**config.mk**
```make
export PLATFORM = ihp-sg13g2
export DESIGN_NAME = gpio_bus_arbiter
export DESIGN_NICKNAME = d
export VERILOG_FILES = /design/src/rtl/gpio_bus_arbiter.sv
export SDC_FILE = /design/constraint.sdc
export NUM_CORES = 1
export LEC_CHECK = 0
export BUFFER_PORTS_ARGS = -buffer_cell sg13g2_buf_2
export CAP_MARGIN = 40
export CORE_MARGIN = 22
export CORE_UTILIZATION = 35
export DETAILED_ROUTE_END_ITERATION = 7
export PLACE_DENSITY_LB_ADDON = 0.12
export SLEW_MARGIN = 30
export SYNTH_ARGS = -nofsm -noshare
export SYNTH_HDL_FRONTEND = slang
export SYNTH_SLANG_ARGS = --single-unit
```
**constraint.sdc**
```tcl
create_clock -name clk -period 1.6 [get_ports clk]
set_input_delay 0.16 -clock clk [delete_from_list [all_inputs] [get_ports clk]]
set_output_delay 0.16 -clock clk [all_outputs]
set_load 0.05 [all_outputs]
```
**src/rtl/gpio_bus_arbiter.sv**
```systemverilog
// Round-robin share of one GPIO slave port between m0 and m1; grant is combinational in IDLE.
// Write takes 2 cycles, read returns rvalid READ_LATENCY+2 cycles after grant; losers hold req.
module gpio_bus_arbiter #(
  parameter int READ_LATENCY = 1,
  parameter int ADDR_W       = 32,
  parameter int DATA_W       = 32
) (
  input  logic              clk,
  input  logic              reset_n,
  input  logic              m0_req,
  input  logic              m0_we,
  input  logic [ADDR_W-1:0] m0_addr,
  input  logic [DATA_W-1:0] m0_wdata,
  output logic              m0_gnt,
  output logic              m0_rvalid,
  output logic [DATA_W-1:0] m0_rdata,
  input  logic              m1_req,
  input  logic              m1_we,
  input  logic [ADDR_W-1:0] m1_addr,
  input  logic [DATA_W-1:0] m1_wdata,
  output logic              m1_gnt,
  output logic              m1_rvalid,
  output logic [DATA_W-1:0] m1_rdata,
  output logic [ADDR_W-1:0] gpio_address,
  output logic [DATA_W-1:0] gpio_data_write,
  output logic              gpio_write_enable,
  input  logic [DATA_W-1:0] gpio_data_read
);

  localparam int CNT_W = $clog2(READ_LATENCY + 1);

  typedef enum logic [1:0] {IDLE, ISSUE, WAIT} state_t;

  state_t             state_q, state_d;
  logic               last_q;
  logic               own_q;
  logic               we_q;
  logic [ADDR_W-1:0]  addr_q;
  logic [DATA_W-1:0]  wdata_q;
  logic [CNT_W-1:0]   cnt_q, cnt_d;
  logic               m0_rvalid_q, m1_rvalid_q;
  logic [DATA_W-1:0]  m0_rdata_q, m1_rdata_q;

  logic grant;
  logic win;
  logic cap;

  always_comb begin
    state_d = state_q;
    cnt_d   = cnt_q;
    grant   = 1'b0;
    win     = 1'b0;
    cap     = 1'b0;
    m0_gnt  = 1'b0;
    m1_gnt  = 1'b0;
    case (state_q)
      IDLE: begin
        // On a tie the master that was not served last wins.
        if (m0_req && m1_req) begin
          grant = 1'b1;
          win   = ~last_q;
        end else if (m0_req) begin
          grant = 1'b1;
          win   = 1'b0;
        end else if (m1_req) begin
          grant = 1'b1;
          win   = 1'b1;
        end
        if (grant) begin
          m0_gnt  = ~win;
          m1_gnt  = win;
          state_d = ISSUE;
        end
      end
      ISSUE: begin
        if (we_q) begin
          state_d = IDLE;
        end else begin
          cnt_d   = CNT_W'(READ_LATENCY);
          state_d = WAIT;
        end
      end
      WAIT: begin
        cnt_d = cnt_q - CNT_W'(1);
        if (cnt_q == CNT_W'(1)) begin
          cap     = 1'b1;
          state_d = IDLE;
        end
      end
      default: state_d = IDLE;
    endcase
  end

  always_ff @(posedge clk or negedge reset_n) begin
    if (!reset_n) begin
      state_q     <= IDLE;
      last_q      <= 1'b1;
      own_q       <= 1'b0;
      we_q        <= 1'b0;
      addr_q      <= '0;
      wdata_q     <= '0;
      cnt_q       <= '0;
      m0_rvalid_q <= 1'b0;
      m1_rvalid_q <= 1'b0;
      m0_rdata_q  <= '0;
      m1_rdata_q  <= '0;
    end else begin
      state_q     <= state_d;
      cnt_q       <= cnt_d;
      m0_rvalid_q <= cap & ~own_q;
      m1_rvalid_q <= cap & own_q;
      if (grant) begin
        own_q   <= win;
        last_q  <= win;
        we_q    <= win ? m1_we    : m0_we;
        addr_q  <= win ? m1_addr  : m0_addr;
        wdata_q <= win ? m1_wdata : m0_wdata;
      end
      if (cap && !own_q) m0_rdata_q <= gpio_data_read;
      if (cap && own_q)  m1_rdata_q <= gpio_data_read;
    end
  end

  // Address and write data stay on the last issued values between transactions.
  assign gpio_address      = addr_q;
  assign gpio_data_write   = wdata_q;
  assign gpio_write_enable = (state_q == ISSUE) && we_q;

  assign m0_rvalid = m0_rvalid_q;
  assign m1_rvalid = m1_rvalid_q;
  assign m0_rdata  = m0_rdata_q;
  assign m1_rdata  = m1_rdata_q;

endmodule
```
; After elaboration in Yosys (flattened, before gate mapping)
; Index checks and enable logic that the tools add are counted.
[totals]
register_bits = 136
input_bits = 166
output_inout_bits = 133
word_cells = 55
[classes]
add_sub_neg = 1
eq_ne = 5
mux = 24
bitwise_logic = 5
n_reduce_logical = 9
[op_table]
columns = cell, n
row1 = 32-bit two-way mux, 2
row2 = 1-bit two-way mux, 17
row3 = 2-bit two-way mux, 3
row4 = "2-bit inequality test, second input constant", 3
row5 = 2-bit case mux with 3 select lines, 1
row6 = 1-bit logical AND, 4
row7 = 2-bit AND reduction, 2
row8 = 1-bit NOT, 3
row9 = 1-bit AND, 2
row10 = "2-bit by 1-bit equality test with 1-bit output, second input constant", 1
row11 = "2-bit equality test, second input constant", 1
row12 = 2-bit logical NOT, 1
row13 = 1-bit case mux with 2 select lines, 1
row14 = 2-bit nonzero test, 1
row15 = 1-bit logical NOT, 1
row16 = "1-bit subtractor, second input constant", 1

; Longest topological paths before layout
; Gate-level depths: netlist of the first run.
[depth]
ltp_word = 7
mapped_depth = 7
mapped_depth_nobuf = 3

; Worst setup path before layout of the first run
; Ideal clock, no wire load.
[synth_path]
path_kind = reg2reg
start = register state_q[1]
end = register last_q
setup_time_ns = 0.132
arrival_ns = 0.804
required_time_ns = 1.468
setup_slack_ns = 0.664
stages_incl_launch_ff = 7
path_buffers = 3
synth_period_minus_slack_ns = 0.936
path_cell_list = dfrbpq_1 > buf_8 > nor2_2 > buf_8 > buf_8 > and3_1 > a21oi_1
[synth_via]
elab_chain_len = 2
elab_cells_between_ends = 3
cone_classes = mux: 2 / reduce/logical: 1
[synth_lines]
columns = element, line
row1 = start: declaration, 34  ; state_t state_q, state_d;
row2 = start signal: assignment, 108  ; state_q <= state_d;
row3 = 2-bit logical NOT *, 56  ; case (state_q)
row4 = 1-bit two-way mux, 56
row5 = end signal: assignment, 114  ; last_q <= win;
row6 = end: declaration, 35  ; logic last_q;
; Mark *: on every way between the ends. The rest lies on a longest branch, timed or not.
; A chain may end at the register's enable or synchronous reset.

; Final worst setup path of the first run
[layout_path]
start = register state_q[1]
end = register addr_q[24], in the netlist gpio_address[24]
[layout_via]
elab_chain_len = 3
elab_cells_between_ends = 4
cone_classes = mux: 3 / reduce/logical: 1
[layout_lines]
columns = element, line
row1 = 2-bit logical NOT *, 56
row2 = 1-bit two-way mux, 56
row3 = 32-bit two-way mux, 116  ; addr_q <= win ? m1_addr : m0_addr;
row4 = end signal: assignment, 116
row5 = end: declaration, 38  ; logic [ADDR_W-1:0] addr_q;
; Marks and branches as above.

==> impl_metrics.ini, run 1 <==
[timing]
fin_ws_ns = 0.1031
drv_fanout = 1
fin_crit_ns = 1.497
setup_viol = 0
worstMarginPinSlew_ns = 0.2460
timing.final.crit_share_pct = 93.56
hold_violations = 0
timing.setup.tns_ns = 0
fmax_mhz = 668.1
slew_viol_final = 0
rsz0062_at_grt = false
skew_ns = 0.008012
max_slew_margin_pct = 90.19

[critical_path]
path_cells = or2_2 > buf_2 > buf_1 > o21ai_1 > nand3_1 > dlygate4sd3_1
r2r_cells = 6
regToRegStartpoint = state_q[1]
crit_fanout = 8
worstSetupPathType = reg -> reg
cp_top_family = buffers and inverters
reg2reg_slack_ns = 0.10
end_kind = register
cp_slowest_stage_delay_ns = 0.40
cp_data_required_time_ns = 1.84
cpMaxStageDelayCell = dlygate4sd3_1
arrival_ns = 1.74
cp_num_buf_inv = 3
start_kind = register
r2r-end = gpio_address[24]

[route]
avgRoutedWirePerCell_um = 33.29
vias = 6644
drc = 0
wl_um = 36620
dr.pass1.iters = 4
viasPerCell = 6.040
drtIter0Drc = 311
ant_nets = 0

[logic_synthesis]
synth_comb_area_leader = simple AND/OR/NAND/NOR gates
yosys.area_share.simple_pct = 18.32
synth-seq-area-share_pct = 55.74
ys_ff_latch = 136
synth_mux_area_share_pct = 9.806
netlist_area_mm2 = 0.01195
synth_top_area_cell = dfrbpq_1
synth_nets = 721
synth.most_common_cell = dfrbpq_1
ys.flop_type = dfrbpq_1
synth_top_area_share_pct = 55.74
postSynthCellCount = 555
synth_compound_area_share_pct = 5.237
syn_area_per_cell_um2 = 21.54
netlist_top_cells_area = dfrbpq_1 56%, nand4_1 12%, mux2_1 8.8%, o21ai_1 5.1%, nand3_1 5.0%
synth_common_cells = 136 x dfrbpq_1, 130 x nand4_1, 67 x o21ai_1
yosysUniqueCellTypes = 22
synth_xor_area_share_pct = 0
synth_warnings = 1

[cells_and_area]
diodes = 0
syn2layout_area_growth_pct = 50.76
num-fill-cells = 1809
fin_nets = 1260
drive_above_1_share_pct = 34.36

[placed_design]
hpwl_um = 28790
place_congestion = 0.6110
place_ws_ns = 0.2998
port_buffers = 298

[global_routing]
track_usage_pct = 9.145
antenna_found_initial = 0
grt_max_degree = 17
first_global_vias = 7042
grt_pass1_wl_um = 53580
grt_overflow_total = 0

[floorplan]
fp.dieH_um = 228.8
nWellTaps = 0
io_pins = 299
initial_core_util_pct = 35.74
dieArea_mm2 = 0.05235
die_w_um = 228.8
core_area_mm2 = 0.03344
rows = 48

[outcome]
outcome = finished with violations
violations = fanout limit

[clocking]
cts_tree = built
htreeDepth = 5
clk_pin_slew_ns = 0.03
cts_sinks = 136
cts_root_buffer = buf_8
clkLatencyLatePin_ns = 0.37
clk_path_buf_depth = 3
cts_made_buffers = 49

[hold_path]
min_to = gpio_data_write[4]
hp-class = in -> reg
hold_depth = 3
min-delay-start = m0_wdata[4]

[power]
powerDensity_mw_per_mm2 = 1067
leakage_nw = 1129
ir_drop_mv = 10.31

[flow_run]
drv_cap = 0
layout by cell type (no fill, tap or decap):
cell type      netlist  routed
a21oi_1              2       2
and3_1               2       2
buf_1               10     115
buf_16              12      16
buf_2               25     312
buf_4                9       2
buf_8               13      35
dfrbpq_1           136     136
dlygate4sd3_1        0     126
inv_1                4      12
mux2_1              58      58
mux2_2               6       6
nand2_2              1       1
nand2b_1             4       4
nand2b_2             1       1
nand3_1             66      66
nand3b_1             1       1
nand4_1            130     130
nor2_1               2       2
nor2_2               4       4
nor2b_1              1       1
o21ai_1             67      67
or2_2                0       1
stage by stage:
stage	total power [W]	hold slack (ns)	instance area [um^2]	utilization, %	std cells
2_1_floorplan	0.01263	0.2570	11950	-	555
6_report	0.01923	0.01019	18020	53.88	1100
3_3_place_gp	0.01424	0.3019	14390	43.03	915
4_1_cts	0.01924	0.00001019	17960	53.69	1096
5_1_grt	0.02002	0.0004214	18020	53.88	1100
3_5_place_dp	0.01431	0.3023	14400	43.06	916
cells by family after synthesis:
kind of cell    after synthesis
mux                          64
compound gates               69
simple gates                213
flops                       136
buf+inv                      73
routing by layer:
metal	vias up	GRT usage, %	wire length, um
Metal2	3109	22.02	18420
Metal3	223	14.92	16980
Metal5	-	0	7
Metal1	3310	-	-
Metal4	2	0.4587	1218
layout make-up:
| class | instances | area (um^2) | area share, % |
|---|---|---|---|
| flip-flops and latches | 136 | 6662 | 36.97 |
| multi-input cells | 346 | 3990 | 22.14 |
| clock buffers | 49 | 1504 | 8.347 |
| clock inverters | 8 | 43.55 | 0.2416 |
| repair buffers | 557 | 5799 | 32.18 |
| inverters | 4 | 21.77 | 0.1208 |
timing repair:
item	4_1_cts	5_1_grt
endpoints found under the hold margin	113	3
gates resized for setup	0	5
endpoints found under the setup margin	0	28
hold buffers	123	3
setup buffers	0	1
worst reg2reg max path, stage by stage (launching register included):
cell           delay [ns]
dfrbpq_1             0.22
or2_2                0.20
buf_2                0.16
buf_1                0.17
o21ai_1              0.13
nand3_1              0.10
dlygate4sd3_1        0.40
flip-flops by register name, indices dropped and copies added (netlist names), 2 cells and up:
register / cells
m0_rdata: 32
gpio_data_write: 32
m1_rdata: 32
gpio_address: 32
state_q: 2
where the power goes:
part | switching (W) | internal, W
Clock | 0.00124 | 0.00297
Sequential | 0.000661 | 0.00687
Combinational | 0.00467 | 0.00281
Total | 0.00657 | 0.0127
worst max-delay path by stage:
stage / depth (start not counted) / end / slack (ns) / startpoint
after detailed placement: 7 / gpio_address[7] / 0.30 / state_q[0]
after floorplan: 6 / last_q / 0.66 / state_q[1]
after CTS: 6 / gpio_address[2] / 0.02 / state_q[0]
after global placement: 4 / m0_rdata[1] / 0.41 / state_q[1]
after global routing: 6 / gpio_address[17] / 0.002 / state_q[1]
final: 6 / gpio_address[24] / 0.10 / state_q[1]
Power figures use the tool's default switching activity.
==> run 2: changes to the inputs <==
Settings changed: SETUP_SLACK_MARGIN set to 0.15.
Clock period 1.6 ns to 1.7 ns, I/O delays scaled along.
==> run 2 against run 1 <==
Net effect:
- the flow still finishes with violations (fanout limit)
- die area stayed put
- maximum frequency is 0.39% higher
- sequential share of layout area is 1.3 points higher
- clock skew is 0.0016 ns lower
- global-route usage is 0.25 points lower
- largest cell class unchanged
- flip-flop and latch count stayed put
- highest routed layer is now Metal4
- clock-buffer cell count stayed put
==> impl_metrics.ini, run 2 (same netlist as run 1, synthesis figures left out) <==
[route]
vias = 6495
dr_wl_metal3_um = 17290
ant_nets = 0
wl_metal4_um = 1088
drtIter0Drc = 298
wl_um = 36230
drc = 0
avgRoutedWirePerCell_um = 34.28
dr.pass1.iters = 4
viasPerCell = 6.145
wl_metal2_um = 17850

[cells_and_area]
mostFrequentLayoutCell = buf_2
drive_above_1_share_pct = 35.38
num-fill-cells = 1872
final_cell_mix = 309 x buf_2, 136 x dfrbpq_1, 130 x nand4_1
multi_input_comb_area_mm2 = 0.003988
fin_nets = 1217
register_area_mm2 = 0.006662
diodes = 0
syn2layout_area_growth_pct = 45.58
final_core_util_pct = 52.03

[timing]
skew_ns = 0.006435
fin_crit_ns = 1.491
slew_viol_final = 0
setup_viol = 0
worstMarginPinSlew_ns = 0.2448
drv_fanout = 1
rsz0062_at_grt = true
max_slew_margin_pct = 90.24
timing.final.crit_share_pct = 87.71
timing.setup.tns_ns = 0
hold_violations = 0
fmax_mhz = 670.7

[critical_path]
regToRegStartpoint = state_q[1]
reg2reg_slack_ns = 0.21
arrival_ns = 1.74
crit_fanout = 8
cp_slowest_stage_delay_ns = 0.38
path_cells = nor2_2 > buf_2 > buf_8 > buf_1 > nand4_1 > nand3_1 > dlygate4sd3_1
r2r-end = gpio_address[15]
end_kind = register
cp_data_required_time_ns = 1.95
cpMaxStageDelayCell = dlygate4sd3_1
r2r_cells = 7
worstSetupPathType = reg -> reg
start_kind = register

[clocking]
htreeDepth = 5
cts_root_buffer = buf_8
clkLatencyLatePin_ns = 0.37
cts_tree = built
cts_made_buffers = 49
clk_pin_slew_ns = 0.02
cts_sinks = 136
clk_path_buf_depth = 3

[global_routing]
antenna_found_initial = 0
grt_pass1_wl_um = 51780
first_global_vias = 6761
track_usage_pct = 8.899
grt_overflow_total = 0
grt_max_degree = 17

[power]
power.internal_w = 0.01164
power_frac_seq_pct = 39.9
p_clk_share_pct = 22.3
ir_drop_mv = 14.33
netSwitchingFraction_pct = 34.49
power_frac_comb_pct = 37.8
powerDensity_mw_per_mm2 = 1021
leakage_nw = 1149
netSwitchingPower_w = 0.006126

[placed_design]
port_buffers = 298
place_congestion = 0.6196
hpwl_um = 28570

[floorplan]
core_area_mm2 = 0.03344
rows = 48
initial_core_util_pct = 35.74
nWellTaps = 0
die_w_um = 228.8
io_pins = 299
dieArea_mm2 = 0.05235
fp.dieH_um = 228.8

[hold_path]
hold_depth = 3
min-delay-start = m0_addr[20]
hp-class = in -> reg
min_to = gpio_address[20]

[flow_run]
drv_cap = 0

[outcome]
violations = fanout limit
outcome = finished with violations
## run 2: changes by cell type in the layout (fill, tap and decap cells not counted), sizes merged
cell	previous run	this run
dlygate4sd3	126	92
buf	480	471
## run 2: worst max-delay path by stage
stage	from	endpoint
after floorplan	state_q[1]	last_q
after detailed placement	m1_req	gpio_address[28]
after CTS	state_q[0]	gpio_address[6]
after global placement	m1_req	gpio_address[21]
final	state_q[1]	gpio_address[15]
after global routing	state_q[1]	gpio_address[15]
## run 2: per-stage QoR
step                      instance area [um^2]  setup WS (ns)  total power [W]  hold slack [ns]  instances
after floorplan                          11950         0.7638          0.01189           0.2670        555
after global placement                   14320         0.5046          0.01341           0.3034        906
after detailed placement                 14320         0.4458          0.01344           0.3018        906
after CTS                                17150         0.1764          0.01773        0.0002641       1042
after global routing                     17400         0.1441          0.01847        0.0004261       1057
final                                    17400         0.2090          0.01776          0.01104       1057
## run 2: power by group through the flow
stage | sequential, W | combinational, W | clock (W)
after floorplan | 0.00929 | 0.00260 | 0
after global placement | 0.00712 | 0.00629 | 0
after detailed placement | 0.00712 | 0.00632 | 0
after CTS | 0.00710 | 0.00662 | 0.00401
after global routing | 0.00722 | 0.00709 | 0.00416
final | 0.00709 | 0.00671 | 0.00396
## run 2: final cells by class
cell class              instances  area share, %
multi-input cells             346          22.92
clock buffers                  49          8.644
repair buffers                514          29.78
inverters                       4         0.1251
clock inverters                 8         0.2502
flip-flops and latches        136          38.29
## run 2: worst max-delay path, delay by kind of cell, from the launching register on
family | cells | cell delay (ns)
buffers and inverters | 4 | 0.75
DFF | 1 | 0.22
and+or+nand+nor | 3 | 0.40
## run 2: repair_timing
action                     in CTS  in global routing
setup endpoints to repair       0                 11
setup buffers                   0                  2
hold endpoints to repair       87                 13
hold buffers                   79                 13
gates resized for setup         0                  3
## run 2: metal layers
layer / part of all wire (%) / global-route usage [%]
Metal5: 0 / 0
Metal4: 3.0 / 0.2888
Metal3: 48 / 15.00
Metal2: 49 / 20.97
==> run 3: changes to the inputs <==
Settings changed: CORE_UTILIZATION 35 to 50.
==> run 3 against run 2 <==
Net effect:
- the run still ends with fanout limit unresolved
- first-iteration DRC count grew 50%
- wire length shrank 3.6%
- combinational power decreased by 3.4%
- utilization grew 20 points
- via count is 1.6% lower
- final cell count is 3.1% lower
- flip-flop and latch count stayed put
- die area down 25%
==> impl_metrics.ini, run 3 (same netlist as run 1, synthesis figures left out) <==
[route]
avgRoutedWirePerCell_um = 34.11
viasPerCell = 6.240
dr.pass1.iters = 5
vias = 6390
drtIter0Drc = 447
drc = 0
wl_um = 34930
ant_nets = 0

[power]
powerDensity_mw_per_mm2 = 1048
leakage_nw = 566.5
finalPower_w = 0.01757
ir_drop_mv = 14.44

[global_routing]
grt.metal2_usage_pct = 28.92
antenna_found_initial = 0
use_metal3_pct = 18.11
grt_max_degree = 17
grt_use_metal4_pct = 0.1361
grt_pass1_wl_um = 50720
grt_overflow_total = 0
first_global_vias = 6643
track_usage_pct = 11.48
busiest_layer = Metal2

[hold_path]
hp-class = in -> reg

[timing]
fin_crit_ns = 1.510
fmax_mhz = 662.3
max_slew_margin_pct = 89.39
worstMarginPinSlew_ns = 0.2661
hold_violations = 0
rsz0062_at_grt = true
drv_fanout = 1
timing.final.crit_share_pct = 88.82
slew_viol_final = 0
skew_ns = 0.01149
setup_viol = 0
timing.setup.tns_ns = 0

[floorplan]
rows = 40
core_area_mm2 = 0.02330
die_w_um = 198.6
fp.dieH_um = 198.6
io_pins = 299
initial_core_util_pct = 51.31
dieArea_mm2 = 0.03945
nWellTaps = 0

[critical_path]
crit_fanout = 8
r2r_cells = 6
worstSetupPathType = reg -> reg
cp-startpoint = state_q[1]
cp_data_required_time_ns = 1.94
end_kind = register
r2r-end = gpio_data_write[30]
reg2reg_slack_ns = 0.19
crit_end = gpio_data_write[30]
start_kind = register
regToRegStartpoint = state_q[1]
arrival_ns = 1.75

[cells_and_area]
final_core_util_pct = 71.94
final_cell_mix = 307 x buf_2, 136 x dfrbpq_1, 130 x nand4_1
drive_above_1_share_pct = 36.33
final_cells = 1024
fin_nets = 1184
mostFrequentLayoutCell = buf_2
diodes = 0
syn2layout_area_growth_pct = 40.21

[outcome]
violations = fanout limit
outcome = finished with violations

[clocking]
cts_sinks = 136
clk_pin_slew_ns = 0.03
htreeDepth = 5
cts_tree = built
clk_path_buf_depth = 3
cts_root_buffer = buf_8
clkLatencyLatePin_ns = 0.36
cts_made_buffers = 49

[placed_design]
place_congestion = 0.6488
dp_cells = 915
port_buffers = 298
hpwl_um = 26980

[flow_run]
drv_cap = 0
==> run 3: timing repair <==
item                       in CTS  in global routing
setup buffers                   0                  3
resized for setup               0                  1
hold buffers                   47                  2
hold endpoints to repair       64                  2
setup endpoints to repair       0                  3
==> run 3: cell type report <==
cell class                      instances  area [um^2]
Timing Repair Buffer                  481         4540
Clock inverter                          8        43.55
Multi-Input combinational cell        346         3988
Sequential cell                       136         6662
Inverter                                4        21.77
Clock buffer                           49         1504
Fill cell                             994         6537
==> run 3: per-layer routing <==
metal   wire length, um  part of all wire [%]
Metal2            18280                    52
Metal3            15630                    45
Metal4             1008                   2.9
Metal5                8                 0.023
==> run 3: critical path, stage by stage (launching register included) <==
cell and delay, ns:
dfrbpq_1 0.22, or2_1 0.22, buf_2 0.16, buf_1 0.17, o21ai_1 0.13, nand3_1 0.09
dlygate4sd3_1 0.39
==> run 3: where the power goes <==
| group | total, W | switching [W] | internal, W |
|---|---|---|---|
| registers | 0.00713 | 0.000657 | 0.00647 |
| logic | 0.00648 | 0.00432 | 0.00216 |
| clock network | 0.00396 | 0.00116 | 0.00280 |
| total | 0.0176 | 0.00614 | 0.0114 |
==> run 3: worst min path at each step <==
stage | slack (ns) | to | cells past startpoint | startpoint
6_report | 0.01 | gpio_address[4] | 3 | m0_addr[4]
5_1_grt | 0.003 | gpio_data_write[27] | 3 | m1_wdata[27]
4_1_cts | 0.000007 | gpio_address[13] | 3 | m1_addr[13]
3_5_place_dp | 0.31 | last_q | 2 | last_q
3_3_place_gp | 0.30 | last_q | 2 | last_q
2_1_floorplan | 0.27 | cnt_q | 0 | reset_n
==> run 3: stage by stage <==
stage	worst slack [ns]	hold WS [ns]	area, um^2
floorplan	0.7638	0.2670	11950
global placement	0.5240	0.3007	14370
detailed placement	0.4407	0.3076	14390
CTS	0.1723	0.000006661	16700
global route	0.1306	0.002587	16760
finish	0.1901	0.01190	16760
